==> src/rtl/umi_cmd_arbiter_if.sv <==
// ---------------------------------------------------------------------------
// umi_cmd_arbiter_if
// Bundles the requester-side and downstream-side signals of the UMI command
// arbiter.
//   in_valid  [N]     requester i has a command beat
//   in_cmd    [N*CW]  requester i word at [i*CW +: CW]
//   in_eom    [N]     beat is the last of requester i's transaction
//   in_ready  [N]     beat of requester i accepted this cycle
//   out_valid         output register holds a beat
//   out_cmd   [CW]    registered command word
//   out_eom           registered eom of that beat
//   out_src   [NW]    requester index that issued the beat
//   out_ready         downstream accepts the beat
//   busy              a grant is locked for a multi-beat transaction
// Modports: slave = arbiter view, master = surrounding environment view.
// ---------------------------------------------------------------------------
interface umi_cmd_arbiter_if #(
    parameter int N  = 4,
    parameter int CW = 32
);
    localparam int NW = (N > 1) ? $clog2(N) : 1;

    logic [N-1:0]    in_valid;
    logic [N*CW-1:0] in_cmd;
    logic [N-1:0]    in_eom;
    logic [N-1:0]    in_ready;
    logic            out_valid;
    logic [CW-1:0]   out_cmd;
    logic            out_eom;
    logic [NW-1:0]   out_src;
    logic            out_ready;
    logic            busy;

    modport slave (
        input  in_valid, in_cmd, in_eom, out_ready,
        output in_ready, out_valid, out_cmd, out_eom, out_src, busy
    );

    modport master (
        output in_valid, in_cmd, in_eom, out_ready,
        input  in_ready, out_valid, out_cmd, out_eom, out_src, busy
    );
endinterface

==> src/rtl/umi_cmd_arbiter.sv <==
// ---------------------------------------------------------------------------
// umi_cmd_arbiter
// Shares one UMI command channel between N requesters. Round-robin grant,
// held for a whole transaction until its eom beat is accepted, feeding a
// single registered valid/ready output stage.
// Ports:
//   clk     rising-edge clock
//   nreset  asynchronous active-low reset
//   bus     umi_cmd_arbiter_if.slave (requester inputs, downstream output)
// ---------------------------------------------------------------------------
module umi_cmd_arbiter #(
    parameter int N  = 4,
    parameter int CW = 32
) (
    input  logic             clk,
    input  logic             nreset,
    umi_cmd_arbiter_if.slave bus
);
    localparam int NW = (N > 1) ? $clog2(N) : 1;

    localparam logic [0:0] ST_IDLE = 1'b0;
    localparam logic [0:0] ST_LOCK = 1'b1;

    logic [0:0]    r_state;
    logic [NW-1:0] r_ptr;
    logic [NW-1:0] r_owner;
    logic          r_gap;       // bubble cycle right after a locked message ends
    logic          r_out_valid;
    logic [CW-1:0] r_out_cmd;
    logic          r_out_eom;
    logic [NW-1:0] r_out_src;

    logic          w_ld;
    logic          w_gnt_vld;
    logic [NW-1:0] w_gnt;
    logic [NW:0]   w_sum;
    logic [NW-1:0] w_idx;
    logic [N-1:0]  w_ready;
    logic          w_xfer;
    logic [CW-1:0] w_cmd;
    logic          w_eom;

    function automatic logic [NW-1:0] inc_mod(input logic [NW-1:0] v);
        if (v == NW'(N - 1)) return '0;
        return v + NW'(1);
    endfunction

    assign w_ld = ~r_out_valid | bus.out_ready;

    // Grant selection. The search runs from the farthest offset back to the
    // pointer so the last hit is the first valid requester at or after ptr.
    always_comb begin
        // NOTE: every signal assigned here gets a default first, so no latch is inferred.
        w_gnt_vld = 1'b0;
        w_gnt     = '0;
        w_sum     = '0;
        w_idx     = '0;
        if (r_state == ST_LOCK) begin
            w_gnt_vld = 1'b1;
            w_gnt     = r_owner;
        end else if (!r_gap) begin
            for (int k = N - 1; k >= 0; k--) begin
                w_sum = {1'b0, r_ptr} + (NW + 1)'(k);
                if (w_sum >= (NW + 1)'(N)) w_sum = w_sum - (NW + 1)'(N);
                w_idx = w_sum[NW-1:0];
                if (bus.in_valid[w_idx]) begin
                    w_gnt_vld = 1'b1;
                    w_gnt     = w_idx;
                end
            end
        end
    end

    // in_ready is gated by nreset so nothing is accepted while reset is held.
    always_comb begin
        w_ready = '0;
        if (nreset && w_ld && w_gnt_vld) w_ready[w_gnt] = bus.in_valid[w_gnt];
    end

    always_comb begin
        w_cmd = '0;
        for (int i = 0; i < N; i++) begin
            if (w_gnt == NW'(i)) w_cmd = bus.in_cmd[i*CW +: CW];
        end
    end

    assign w_xfer = |w_ready;
    assign w_eom  = bus.in_eom[w_gnt];

    always_ff @(posedge clk or negedge nreset) begin
        if (!nreset) begin
            r_state     <= ST_IDLE;
            r_ptr       <= '0;
            r_owner     <= '0;
            r_gap       <= 1'b0;
            r_out_valid <= 1'b0;
            r_out_cmd   <= '0;
            r_out_eom   <= 1'b0;
            r_out_src   <= '0;
        end else begin
            // NOTE: non-blocking assignments, so every register here sees pre-edge values.
            if (w_ld) begin
                r_out_valid <= w_xfer;
                if (w_xfer) begin
                    r_out_cmd <= w_cmd;
                    r_out_eom <= w_eom;
                    r_out_src <= w_gnt;
                end
            end
            r_gap <= (r_state == ST_LOCK) && w_xfer && w_eom;
            if (w_xfer) begin
                if (w_eom) begin
                    r_state <= ST_IDLE;
                    r_ptr   <= inc_mod(w_gnt);
                end else if (r_state == ST_IDLE) begin
                    r_state <= ST_LOCK;
                    r_owner <= w_gnt;
                end
            end
        end
    end

    assign bus.in_ready  = w_ready;
    assign bus.out_valid = r_out_valid;
    assign bus.out_cmd   = r_out_cmd;
    assign bus.out_eom   = r_out_eom;
    assign bus.out_src   = r_out_src;
    assign bus.busy      = (r_state == ST_LOCK);
endmodule
==> src/flat_wrapper.sv <==
// flat-port wrapper written by rule: the top's interface ports become plain ports
module umi_cmd_arbiter_flat 
#(
    parameter int N  = 4,
    parameter int CW = 32
)
  (clk, nreset, bus_in_valid, bus_in_cmd, bus_in_eom, bus_out_ready, bus_in_ready, bus_out_valid, bus_out_cmd, bus_out_eom, bus_out_src, bus_busy);
  umi_cmd_arbiter_if #(.N(N), .CW(CW)) bus_i ();
  input  logic clk;
  input  logic nreset;
  input wire logic [$bits(bus_i.in_valid)-1:0] bus_in_valid;
  input wire logic [$bits(bus_i.in_cmd)-1:0] bus_in_cmd;
  input wire logic [$bits(bus_i.in_eom)-1:0] bus_in_eom;
  input wire logic [$bits(bus_i.out_ready)-1:0] bus_out_ready;
  output wire logic [$bits(bus_i.in_ready)-1:0] bus_in_ready;
  output wire logic [$bits(bus_i.out_valid)-1:0] bus_out_valid;
  output wire logic [$bits(bus_i.out_cmd)-1:0] bus_out_cmd;
  output wire logic [$bits(bus_i.out_eom)-1:0] bus_out_eom;
  output wire logic [$bits(bus_i.out_src)-1:0] bus_out_src;
  output wire logic [$bits(bus_i.busy)-1:0] bus_busy;
  assign bus_i.in_valid = bus_in_valid;
  assign bus_i.in_cmd = bus_in_cmd;
  assign bus_i.in_eom = bus_in_eom;
  assign bus_i.out_ready = bus_out_ready;
  assign bus_in_ready = bus_i.in_ready;
  assign bus_out_valid = bus_i.out_valid;
  assign bus_out_cmd = bus_i.out_cmd;
  assign bus_out_eom = bus_i.out_eom;
  assign bus_out_src = bus_i.out_src;
  assign bus_busy = bus_i.busy;
  umi_cmd_arbiter #(.N(N), .CW(CW)) u_core (.clk(clk), .nreset(nreset), .bus(bus_i));
endmodule
==> config.mk <==
export PLATFORM = asap7
export DESIGN_NAME = umi_cmd_arbiter_flat
export DESIGN_NICKNAME = d
export VERILOG_FILES = /design/src/rtl/umi_cmd_arbiter_if.sv /design/src/rtl/umi_cmd_arbiter.sv /design/src/flat_wrapper.sv
export SDC_FILE = /design/constraint.sdc
export NUM_CORES = 1
export LEC_CHECK = 0
export BUFFER_PORTS_ARGS = -buffer_cell BUFx3_ASAP7_75t_R
export CORE_MARGIN = 1
export CORE_UTILIZATION = 54
export CORNER = BC
export CTS_CLUSTER_DIAMETER = 25
export DETAILED_ROUTE_END_ITERATION = 7
export PLACE_DENSITY = 0.95
export SYNTH_ARGS = -nofsm -noshare
export SYNTH_HDL_FRONTEND = slang
export SYNTH_SLANG_ARGS = --single-unit
export TNS_END_PERCENT = 30
==> constraint.sdc <==
# times in ps, capacitances in fF
create_clock -name clk -period 690 [get_ports clk]
set_input_delay 69 -clock clk [delete_from_list [all_inputs] [get_ports clk]]
set_output_delay 69 -clock clk [all_outputs]
set_load 5 [all_outputs]
* Word level (Yosys, flattened, before mapping)
Index checks and enable logic that the tools add are counted.
Storage, ports and cells: output and inout port bits 41, register bits after elaboration 42
Operators by class: multiplexer cells 49, add/sub/neg operators 8, reduce and logical (&&, ||, !) cells 10, equality and inequality tests 3, bitwise operators 5, magnitude comparators 10
Operators by type and width (number):
- 32-bit two-way mux | 4
- 2-bit two-way mux | 20
- 1-bit two-way mux | 17
- 2-bit by 3-bit < comparator with 1-bit output (second input constant) | 5
- 1-bit binary-select mux with 2-bit select | 6
- 3-bit greater-or-equal comparator (second input constant) | 3
- 2-bit by 1-bit subtractor with 2-bit output (second input constant) | 4
- 2-bit by 2-bit adder with 3-bit output (second input constant) | 2
- 1-bit logical AND | 5
- 4-bit bitwise AND | 1
- 2-bit == test (second input constant) | 2
- 4-bit two-way mux | 1
- 2-bit AND reduction | 2
- 4-bit OR reduction | 1
- 2-bit by 1-bit adder with 3-bit output (second input constant) | 1
- 2-bit by 3-bit greater-or-equal comparator with 1-bit output (second input constant) | 1
- 1-bit inverter | 3
- 3-bit AND reduction | 1
- 2-bit by 1-bit adder with 2-bit output (second input constant) | 1
- 1-bit demux with 2-bit select | 1
- 2-bit by 1-bit == test with 1-bit output (second input constant) | 1
- 2-bit by 1-bit greater-or-equal comparator with 1-bit output (second input constant) | 1
- 2-bit logical NOT | 1
- 1-bit OR | 1

* Logic depth before layout (Yosys ltp)
Gate-level depths: netlist of run 1.
word-level depth 22, mapped depth 10, depth with buffers taken out 7

* Worst setup path before layout of run 1
OpenSTA, ideal clock, no wires.
path kind input-to-reg, start point in bus_in_valid[3], end point reg u_core.r_out_cmd[14] (netlist: u_core.bus.out_cmd[14]), slack 433.9 ps, arrival time 241.1 ps, cell stages on the path 9, buffers on the path 2, library setup time 15.0 ps, path through OR2x2 -> AO22x2 -> AOI221x1 -> OA21x2 -> OAI21x1 -> AND2x4 -> BUFx12f -> BUFx12f -> OAI21x1
On the way: longest elaborated chain between the ends 16, elaborated cells on any way between the ends 40
Ends and longest elaborated chain:
- start, declared | RTL line flat_wrapper.sv:11 | input wire logic [$bits(bus_i.in_valid)-1:0] bus_in_valid;
- 1-bit binary-select mux with 2-bit select | RTL line umi_cmd_arbiter.sv:66 | if (bus.in_valid[w_idx]) begin
- 1-bit two-way mux (implied by the code) | RTL line umi_cmd_arbiter.sv:66
- 2-bit two-way mux (4 in series) | RTL line umi_cmd_arbiter.sv:66
- 2-bit two-way mux | RTL line umi_cmd_arbiter.sv:61 | end else if (!r_gap) begin
- 2-bit two-way mux | RTL line umi_cmd_arbiter.sv:58 | if (r_state == ST_LOCK) begin
- 2-bit by 3-bit < comparator with 1-bit output (implied by the code) / 2-bit by 1-bit greater-or-equal comparator with 1-bit output (equally long branches) | RTL line umi_cmd_arbiter.sv:77 | if (nreset && w_ld && w_gnt_vld) w_ready[w_gnt] = bus.in_valid[w_gnt];
- 1-bit logical AND (implied by the code) | RTL line umi_cmd_arbiter.sv:77
- 1-bit two-way mux (implied by the code) | RTL line umi_cmd_arbiter.sv:77
- 1-bit demux with 2-bit select | RTL line umi_cmd_arbiter.sv:77
- 4-bit bitwise AND (no source line)
- 4-bit two-way mux | RTL line umi_cmd_arbiter.sv:77
- 4-bit OR reduction | RTL line umi_cmd_arbiter.sv:87 | assign w_xfer = |w_ready;
- 2-bit AND reduction (no source line)
- end signal, assigned | RTL line umi_cmd_arbiter.sv:105 | r_out_cmd <= w_cmd;
- end, declared | RTL line umi_cmd_arbiter.sv:29 | logic [CW-1:0] r_out_cmd;
Several ways; a longest one is shown, not always the timed one. The select of a mux whose other input is x is not followed. A chain may end at the register's enable or synchronous reset.

* Final worst setup path of run 1
start point reg u_core.r_state (netlist: u_core.bus.busy), end point reg u_core.r_out_cmd[15] (netlist: u_core.bus.out_cmd[15])
On the way: longest elaborated chain between the ends 9, elaborated cells on any way between the ends 22
Ends and longest elaborated chain:
- start, declared | RTL line umi_cmd_arbiter.sv:24 | logic [0:0] r_state;
- start signal, assigned | RTL line umi_cmd_arbiter.sv:92 | r_state <= ST_IDLE;
- start signal, assigned | RTL line umi_cmd_arbiter.sv:113 | r_state <= ST_IDLE;
- start signal, assigned | RTL line umi_cmd_arbiter.sv:116 | r_state <= ST_LOCK;
- 2-bit two-way mux | RTL line umi_cmd_arbiter.sv:58
- 2-bit by 3-bit < comparator with 1-bit output (implied by the code) / 2-bit by 1-bit greater-or-equal comparator with 1-bit output (equally long branches) | RTL line umi_cmd_arbiter.sv:77
- 1-bit logical AND (implied by the code) | RTL line umi_cmd_arbiter.sv:77
- 1-bit two-way mux (implied by the code) | RTL line umi_cmd_arbiter.sv:77
- 1-bit demux with 2-bit select | RTL line umi_cmd_arbiter.sv:77
- 4-bit bitwise AND (no source line)
- 4-bit two-way mux | RTL line umi_cmd_arbiter.sv:77
- 4-bit OR reduction | RTL line umi_cmd_arbiter.sv:87
- 2-bit AND reduction (no source line)
Several ways; a longest one is shown, not always the timed one. The select of a mux whose other input is x is not followed.

==> impl_results.md, run 1 <==
- Status: complete, no violations
- Unique masters post-synth: 32
- Seq pwr share: a little under a fifth
- Die W: about 12 µm
- Worst slew pin tran: 225.8 ps
- Internal power consumption: 0.5316 mW
- I/O Buffers: 179
- Skew final: 4.034 ps
- DP HPWL: 1104 µm
- Drt first pass iters: 4
- LEAKAGE: ~37 nW
- Final core utilization: 73.16%
- Pins over their slew limit: 0
- Hold Violations, Final: 0
- Routed wl M3: about 670 µm
- Setup Crit Path Kind: register to register
- TritonCTS clock tree: done
- Vias/cell: a little over 7
- WL per Instance: 2.152 µm
- First-pass GRT wire length: 2351 µm
- Worst skew pair latency: 40 ps
- Crit share post-route: 60.29%
- Cell Pwr Density: 14910 mW/mm²
- # IOs: 180
- Min Tclk post-route: 416.0 ps
- Reg2Reg Launch Point: u_core.bus.busy
- Die area: 143.5 µm²
- Total routed wirelength: 1470 µm
- Vias in the first global route: about 4900
- Critical Path RT: ~720 ps
- CP arrival: 442 ps
- Bufs on Longest Clock Path: 2
- TritonCTS Buffers: 5
- Top cell type's share of synthesized area: 29.60%
- Hold endpoint: u_core.bus.out_valid
- Switch share: between 40% and 50%
- Yosys reg bits: 42
- Worst hold margin: 30.77 ps
- Via count: 4952
- Yosys warns: 1
- Worst reg2reg endpoint: u_core.bus.out_cmd[15]
- Worst slew margin: roughly 29%
- Grt total ovfl: 0
- CTS sink cnt: 42
- Site row count: 36
- FF-to-FF setup slack: between 200 and 300 ps
- Hold_buf cts: 0
- Setup violations, final: 0
- H-tree depth: 2
- Postcts setup bufs: 0
- Post-DRT Antenna Nets: 0
- Net Switching: 0.5216 mW
- RSZ-0062 raised after global routing: false
- DRT iter0 DRCs: 117
- Post-DP Area: roughly 70 µm²
- Root buf cell: BUFx2
- Cell accounting for the most synthesized area: DFFASRHQNx1
- Critical Path Fanout Max: 39
- Logic pwr share: 76.0%
- Resized Gates After CTS: 0
- HP Class: input port to register
- Starting Density: 55.69%
- Seq/Total Area, Yosys: 29.60%
- Aggregate global-route resource usage: 12.24%
- Final net count: 749
- Peak supply drop: 4.599 mV
- Clock network fraction of design power: 5.6%
- Die height: 11.98 µm
- Clock transition at path regs: 28 ps
- # Max-Cap Violations: 0
- Fmax: 2.404 GHz
- # fillers: roughly 480
- Mapped Cells: 420
- Power Total: 1.053 mW
- Area grow syn2layout: 31.36%
- HP Start: bus_out_ready
- Largest cells by area after synthesis: DFFASRHQNx1, OAI21x1, AOI211x1
- Largest net degree at the start of global routing: 67
- CP Capture Type: register
- # DRC: 0
- M2 wire length: 474 µm
- DR WL M4: approximately 250 µm
- Core Box Area: between 90 and 100 µm²
- R2R cell count: 7
- Share of cells above drive strength 1: 36.66%
- Type of origin of the critical path: register
- Mapped Avg Cell Area: roughly 0.13 µm²
- Post-Syn Area: 53.79 µm²
- Post-route cell area: a little over 70 µm²
- Post-route setup TNS: 0 ps
- Gpl congestion: 0.5488
- Antenna Cells: 0
- Hold path depth: 2
[kinds of logic after synthesis]
group	share of synthesized area, %
other cells	0.08132
simple gates	20.41
compound gates	39.12
xor+xnor	0.2982
buf+inv	10.49
flops	29.60
[sequential cells by signal, summed over array words and instances (netlist names)]
| signal | count |
|---|---|
| u_core.bus.out_cmd | 32 |
| u_core.bus.out_src | 2 |
| u_core.r_owner | 2 |
| u_core.r_ptr | 2 |
| u_core.bus.busy | 1 |
| u_core.bus.out_eom | 1 |
| u_core.bus.out_valid | 1 |
| u_core.r_gap | 1 |
[synth_stat cells]
master and number:
OAI21x1 70, OR3x1 64, INVx1 44, DFFASRHQNx1 42, AO21x1 39, AND3x1 36
AOI211x1 32, BUFx2 29, OA21x2 13, AND2x2 8, NAND2x1 5, AO221x1 4
BUFx12f 4, BUFx3 4, OR2x2 4, AOI21x1 3, AND2x4 2, AO211x2 2
AOI22x1 2, AND4x2 1, AO22x1 1, AO22x2 1, AOI221x1 1, BUFx6f 1
INVx2 1, NAND2x2 1, NOR2x1 1, OA31x2 1, OA33x2 1, OR4x1 1
TIEHIx1 1, XNOR2x2 1
[power groups by stage]
stage / Sequential, mW / Clock, mW / Combinational [mW]
global placement: 0.195 / 0 / 0.782
global route: 0.197 / 0.0618 / 0.832
floorplan: 0.190 / 0 / 0.686
finish: 0.194 / 0.0588 / 0.800
CTS: 0.194 / 0.0593 / 0.796
detailed placement: 0.196 / 0 / 0.795
[worst max path at each step]
stage | slack, ps | cells after the start | endpoint | from
3_3_place_gp | 283 | 8 | u_core.bus.out_cmd[14] | bus_in_valid[1]
2_1_floorplan | 434 | 9 | u_core.bus.out_cmd[14] | bus_in_valid[3]
6_report | 274 | 7 | u_core.bus.out_cmd[15] | u_core.bus.busy
4_1_cts | 289 | 7 | u_core.bus.out_cmd[15] | u_core.bus.busy
5_1_grt | 263 | 7 | u_core.bus.out_cmd[15] | u_core.bus.busy
3_5_place_dp | 275 | 8 | u_core.bus.out_cmd[15] | bus_in_valid[1]
[critical path, cell delays in order (launching register included)]
cell         delay [ps]
DFFASRHQNx1          65
AND2x2               24
OA31x2               21
AO22x1               90
NAND2x2             109
AOI211x1             38
AO21x1               23
OAI21x1               9
[metal layers]
metal,vias to the layer above,track usage (%)
M1,1839,-
M2,2548,27.53
M3,481,23.48
M4,82,4.914
M5,2,4.125
M6,0,0
M7,-,0
[metrics by stage]
| step | setup slack [ps] | cells |
|---|---|---|
| CTS | 288.9 | 683 |
| global placement | 283.4 | 675 |
| detailed placement | 275.0 | 675 |
| global route | 263.0 | 683 |
| floorplan | 433.9 | 461 |
| finish | 274.0 | 683 |
[layout make-up]
type / count / area [µm²] / share of cell area [%]
multi-input cells: 294 / 32.18 / 45.54
flip-flops and latches: 42 / 15.92 / 22.53
repair buffers: 180 / 15.75 / 22.29
well taps: 72 / 2.100 / 2.972
inverters: 45 / 1.983 / 2.806
tie cells: 42 / 1.837 / 2.600
clock buffers: 8 / 0.8894 / 1.259
[placed cells by master (no fill, tap or decap)]
cell / n
AOI221x1: 1
INVx1: 44
INVx2: 1
AOI21x1: 3
NAND2x1: 5
AND4x2: 1
AO22x1: 1
AO221x1: 4
OR3x1: 64
BUFx3: 180
NAND2x2: 1
AOI211x1: 32
NOR2x1: 1
AND2x2: 8
XNOR2x2: 1
AOI22x1: 2
OA31x2: 1
AO211x2: 2
OR2x2: 4
TIEHIx1: 42
AND2x4: 2
AO21x1: 39
OR4x1: 1
AO22x2: 1
OA21x2: 13
AND3x1: 36
BUFx2: 5
BUFx8: 3
OAI21x1: 70
DFFASRHQNx1: 42
OA33x2: 1
Note: power is estimated with default switching activity, not from simulation.
==> inputs of run 2 (changes only) <==
--- a/config.mk
+++ b/config.mk
@@ -7,11 +7,11 @@
 export LEC_CHECK = 0
 export BUFFER_PORTS_ARGS = -buffer_cell BUFx3_ASAP7_75t_R
 export CORE_MARGIN = 1
-export CORE_UTILIZATION = 54
+export CORE_UTILIZATION = 50
 export CORNER = BC
 export CTS_CLUSTER_DIAMETER = 25
 export DETAILED_ROUTE_END_ITERATION = 7
-export PLACE_DENSITY = 0.95
+export PLACE_DENSITY = 0.93
 export SYNTH_ARGS = -nofsm -noshare
 export SYNTH_HDL_FRONTEND = slang
 export SYNTH_SLANG_ARGS = --single-unit
==> constraint.sdc (replaced) <==
# times in ps, capacitances in fF
create_clock -name clk -period 400 [get_ports clk]
set_input_delay 40 -clock clk [delete_from_list [all_inputs] [get_ports clk]]
set_output_delay 40 -clock clk [all_outputs]
set_load 5 [all_outputs]
==> run 2 against run 1 <==
Net effect: maximum frequency is 31% higher; final cell count grew 1.8%; via count increased by 0.97%; non-clock buffer count rose by 8; clock-buffer cell count fell by 1; sequential power is 72% higher; clock power grew 82%; critical path depth stayed put; die area rose by 6.6%; combinational power is 71% higher; register-to-register slack worse by 190 ps; core utilization decreased by 5.6 points; largest power group unchanged.
==> impl_results.md, run 2 (synthesis results as in run 1) <==
- Status: complete, no violations
- Critical Path Fanout Max: 33
- Aggregate global-route resource usage: 11.66%
- CP endpoint: u_core.bus.out_cmd[31]
- Vias/cell: slightly above 7
- M2 wire length: approximately 450 µm
- Min Tclk post-route: roughly 320 ps
- Crit share post-route: 79.41%
- Post-route setup TNS: 0 ps
- Root buf cell: BUFx2
- Fmax: 3.148 GHz
- Fin worst setup slack: 82.34 ps
- Critical Path Source: u_core.bus.busy
- Resized Gates After CTS: 0
- First-pass GRT wire length: roughly 2300 µm
- WL per Instance: 2.115 µm
- Total routed wirelength: 1470 µm
- Worst reg2reg endpoint: u_core.bus.out_cmd[31]
- Vias in the first global route: 4892
- Peak supply drop: about 9.5 mV
- Critical Path RT: between 400 and 500 ps
- Largest net degree at the start of global routing: between 40 and 50
- Final net count: about 760
- Type of origin of the critical path: register
- Core Box Area: 105.8 µm²
- Post-DRT Antenna Nets: 0
- Share of cells above drive strength 1: between 30% and 40%
- Commonest non-fill, non-tap cells in the layout: BUFx3, OAI21x1, OR3x1, INVx1
- Die height: 12.37 µm
- Antenna Cells: 0
- CP Capture Type: register
- TritonCTS clock tree: done
- CP arrival: ~340 ps
- Worst slew margin: 57.82%
- Setup Crit Path Kind: register to register
- Grt total ovfl: 0
- Sequential cell area: approximately 16 µm²
- Site row count: 38
- Starting Density: approximately half
- Die area: 153.0 µm²
- DR WL M4: ~240 µm
- Skew final: 4.188 ps
- Bufs on Longest Clock Path: 2
- # fillers: 578
- Max reg flops: 32
- Die W: 12.37 µm
- Worst slew pin tran: 135.0 ps
- Drt first pass iters: 4
- Cell Pwr Density: between 20000 and 30000 mW/mm²
- DRT iter0 DRCs: 130
- Pins over their slew limit: 0
- # IOs: 180
- Most common cell after layout, fill and taps aside: BUFx3
- Hold Violations, Final: 0
- # DRC: 0
- DP Worst Slack: 90.41 ps
- Gpl congestion: 0.5612
- H-tree depth: 2
- FF-to-FF setup slack: around 82 ps
- TritonCTS Buffers: 5
- HP Class: input port to asynchronous set/reset pin
- I/O Buffers: 179
- Reg2Reg Launch Point: u_core.bus.busy
- RSZ-0062 raised after global routing: false
- Area grow syn2layout: 32.99%
- Via count: 5000
- Area occupied by multi-input gates: 32.18 µm²
- LEAKAGE: 37.57 nW
- CTS sink cnt: 42
- # Max-Cap Violations: 0
- DP HPWL: about 1100 µm
- Clock transition at path regs: around 28 ps
- Setup violations, final: 0
- R2R cell count: 7
- Worst skew pair latency: roughly 41 ps
- Routed wl M3: 680 µm
==> run 2: cell count changes in the layout (fill, tap and decap cells not counted) <==
| cell | change |
|---|---|
| BUFx8 | -3 |
| BUFx2 | +1 |
| BUFx3 | +6 |
| INVx3 | +1 |
| BUFx12 | +2 |
| BUFx6f | +1 |
==> run 2: where the power goes <==
| group | leakage, nW | total, mW | switching, mW | internal [mW] |
|---|---|---|---|---|
| clock | 0.723 | 0.107 | 0.0544 | 0.0523 |
| combinational | 32.0 | 1.37 | 0.803 | 0.562 |
| sequential | 4.87 | 0.334 | 0.0543 | 0.280 |
| total | 37.6 | 1.81 | 0.912 | 0.895 |
==> run 2: worst max-delay path: stages, from the launching register on <==
cell and delay (ps):
DFFASRHQNx1 64, AND2x2 23, OA31x2 20, AO22x1 48, NAND2x2 74, AOI211x1 33, AO21x1 22, OAI21x1 9
==> run 2: layer usage <==
| layer | vias to the layer above | GRT usage (%) | share of wire [%] |
|---|---|---|---|
| M1 | 1855 | - | - |
| M4 | 115 | 5.500 | 16 |
| M2 | 2555 | 24.52 | 30 |
| M6 | 0 | 0 | 0 |
| M5 | 2 | 4.545 | 6.9 |
| M3 | 473 | 22.85 | 46 |
| M7 | - | 0 | 0 |
==> run 2: final cells by class <==
cell class / count / area share [%]
Clock buffer: 7 / 1.162
Tap cell: 76 / 3.098
Timing Repair Buffer: 188 / 23.05
Tie cell: 42 / 2.568
Clock inverter: 1 / 0.1019
Multi-Input combinational cell: 294 / 44.99
Sequential cell: 42 / 22.26
Inverter: 45 / 2.772
==> run 2: per-stage QoR <==
stage               utilization [%]  cell area, µm²  power (mW)  std cells  hold slack [ps]
floorplan                         -           55.58       1.510        461            23.10
global placement              66.67           70.55       1.675        686            40.32
detailed placement            66.67           70.55       1.698        686            40.82
CTS                           67.53           71.46       1.803        694           0.6655
global route                  67.59           71.53       1.871        695            5.567
finish                        67.59           71.53       1.806        695            5.077
==> run 2: worst min-delay path by stage <==
stage	endpoint	from	slack (ps)
finish	u_core.bus.out_cmd[20]	nreset	5
global route	u_core.bus.out_cmd[25]	nreset	6
CTS	u_core.bus.out_valid	bus_out_ready	0.7
detailed placement	u_core.bus.out_valid	u_core.bus.out_valid	41
global placement	u_core.bus.out_valid	u_core.bus.out_valid	40
floorplan	u_core.bus.busy	nreset	23
==> run 2: repair_timing <==
action	in CTS	in global routing
setup buffers	0	0
hold endpoints to repair	0	1
hold buffers	0	1
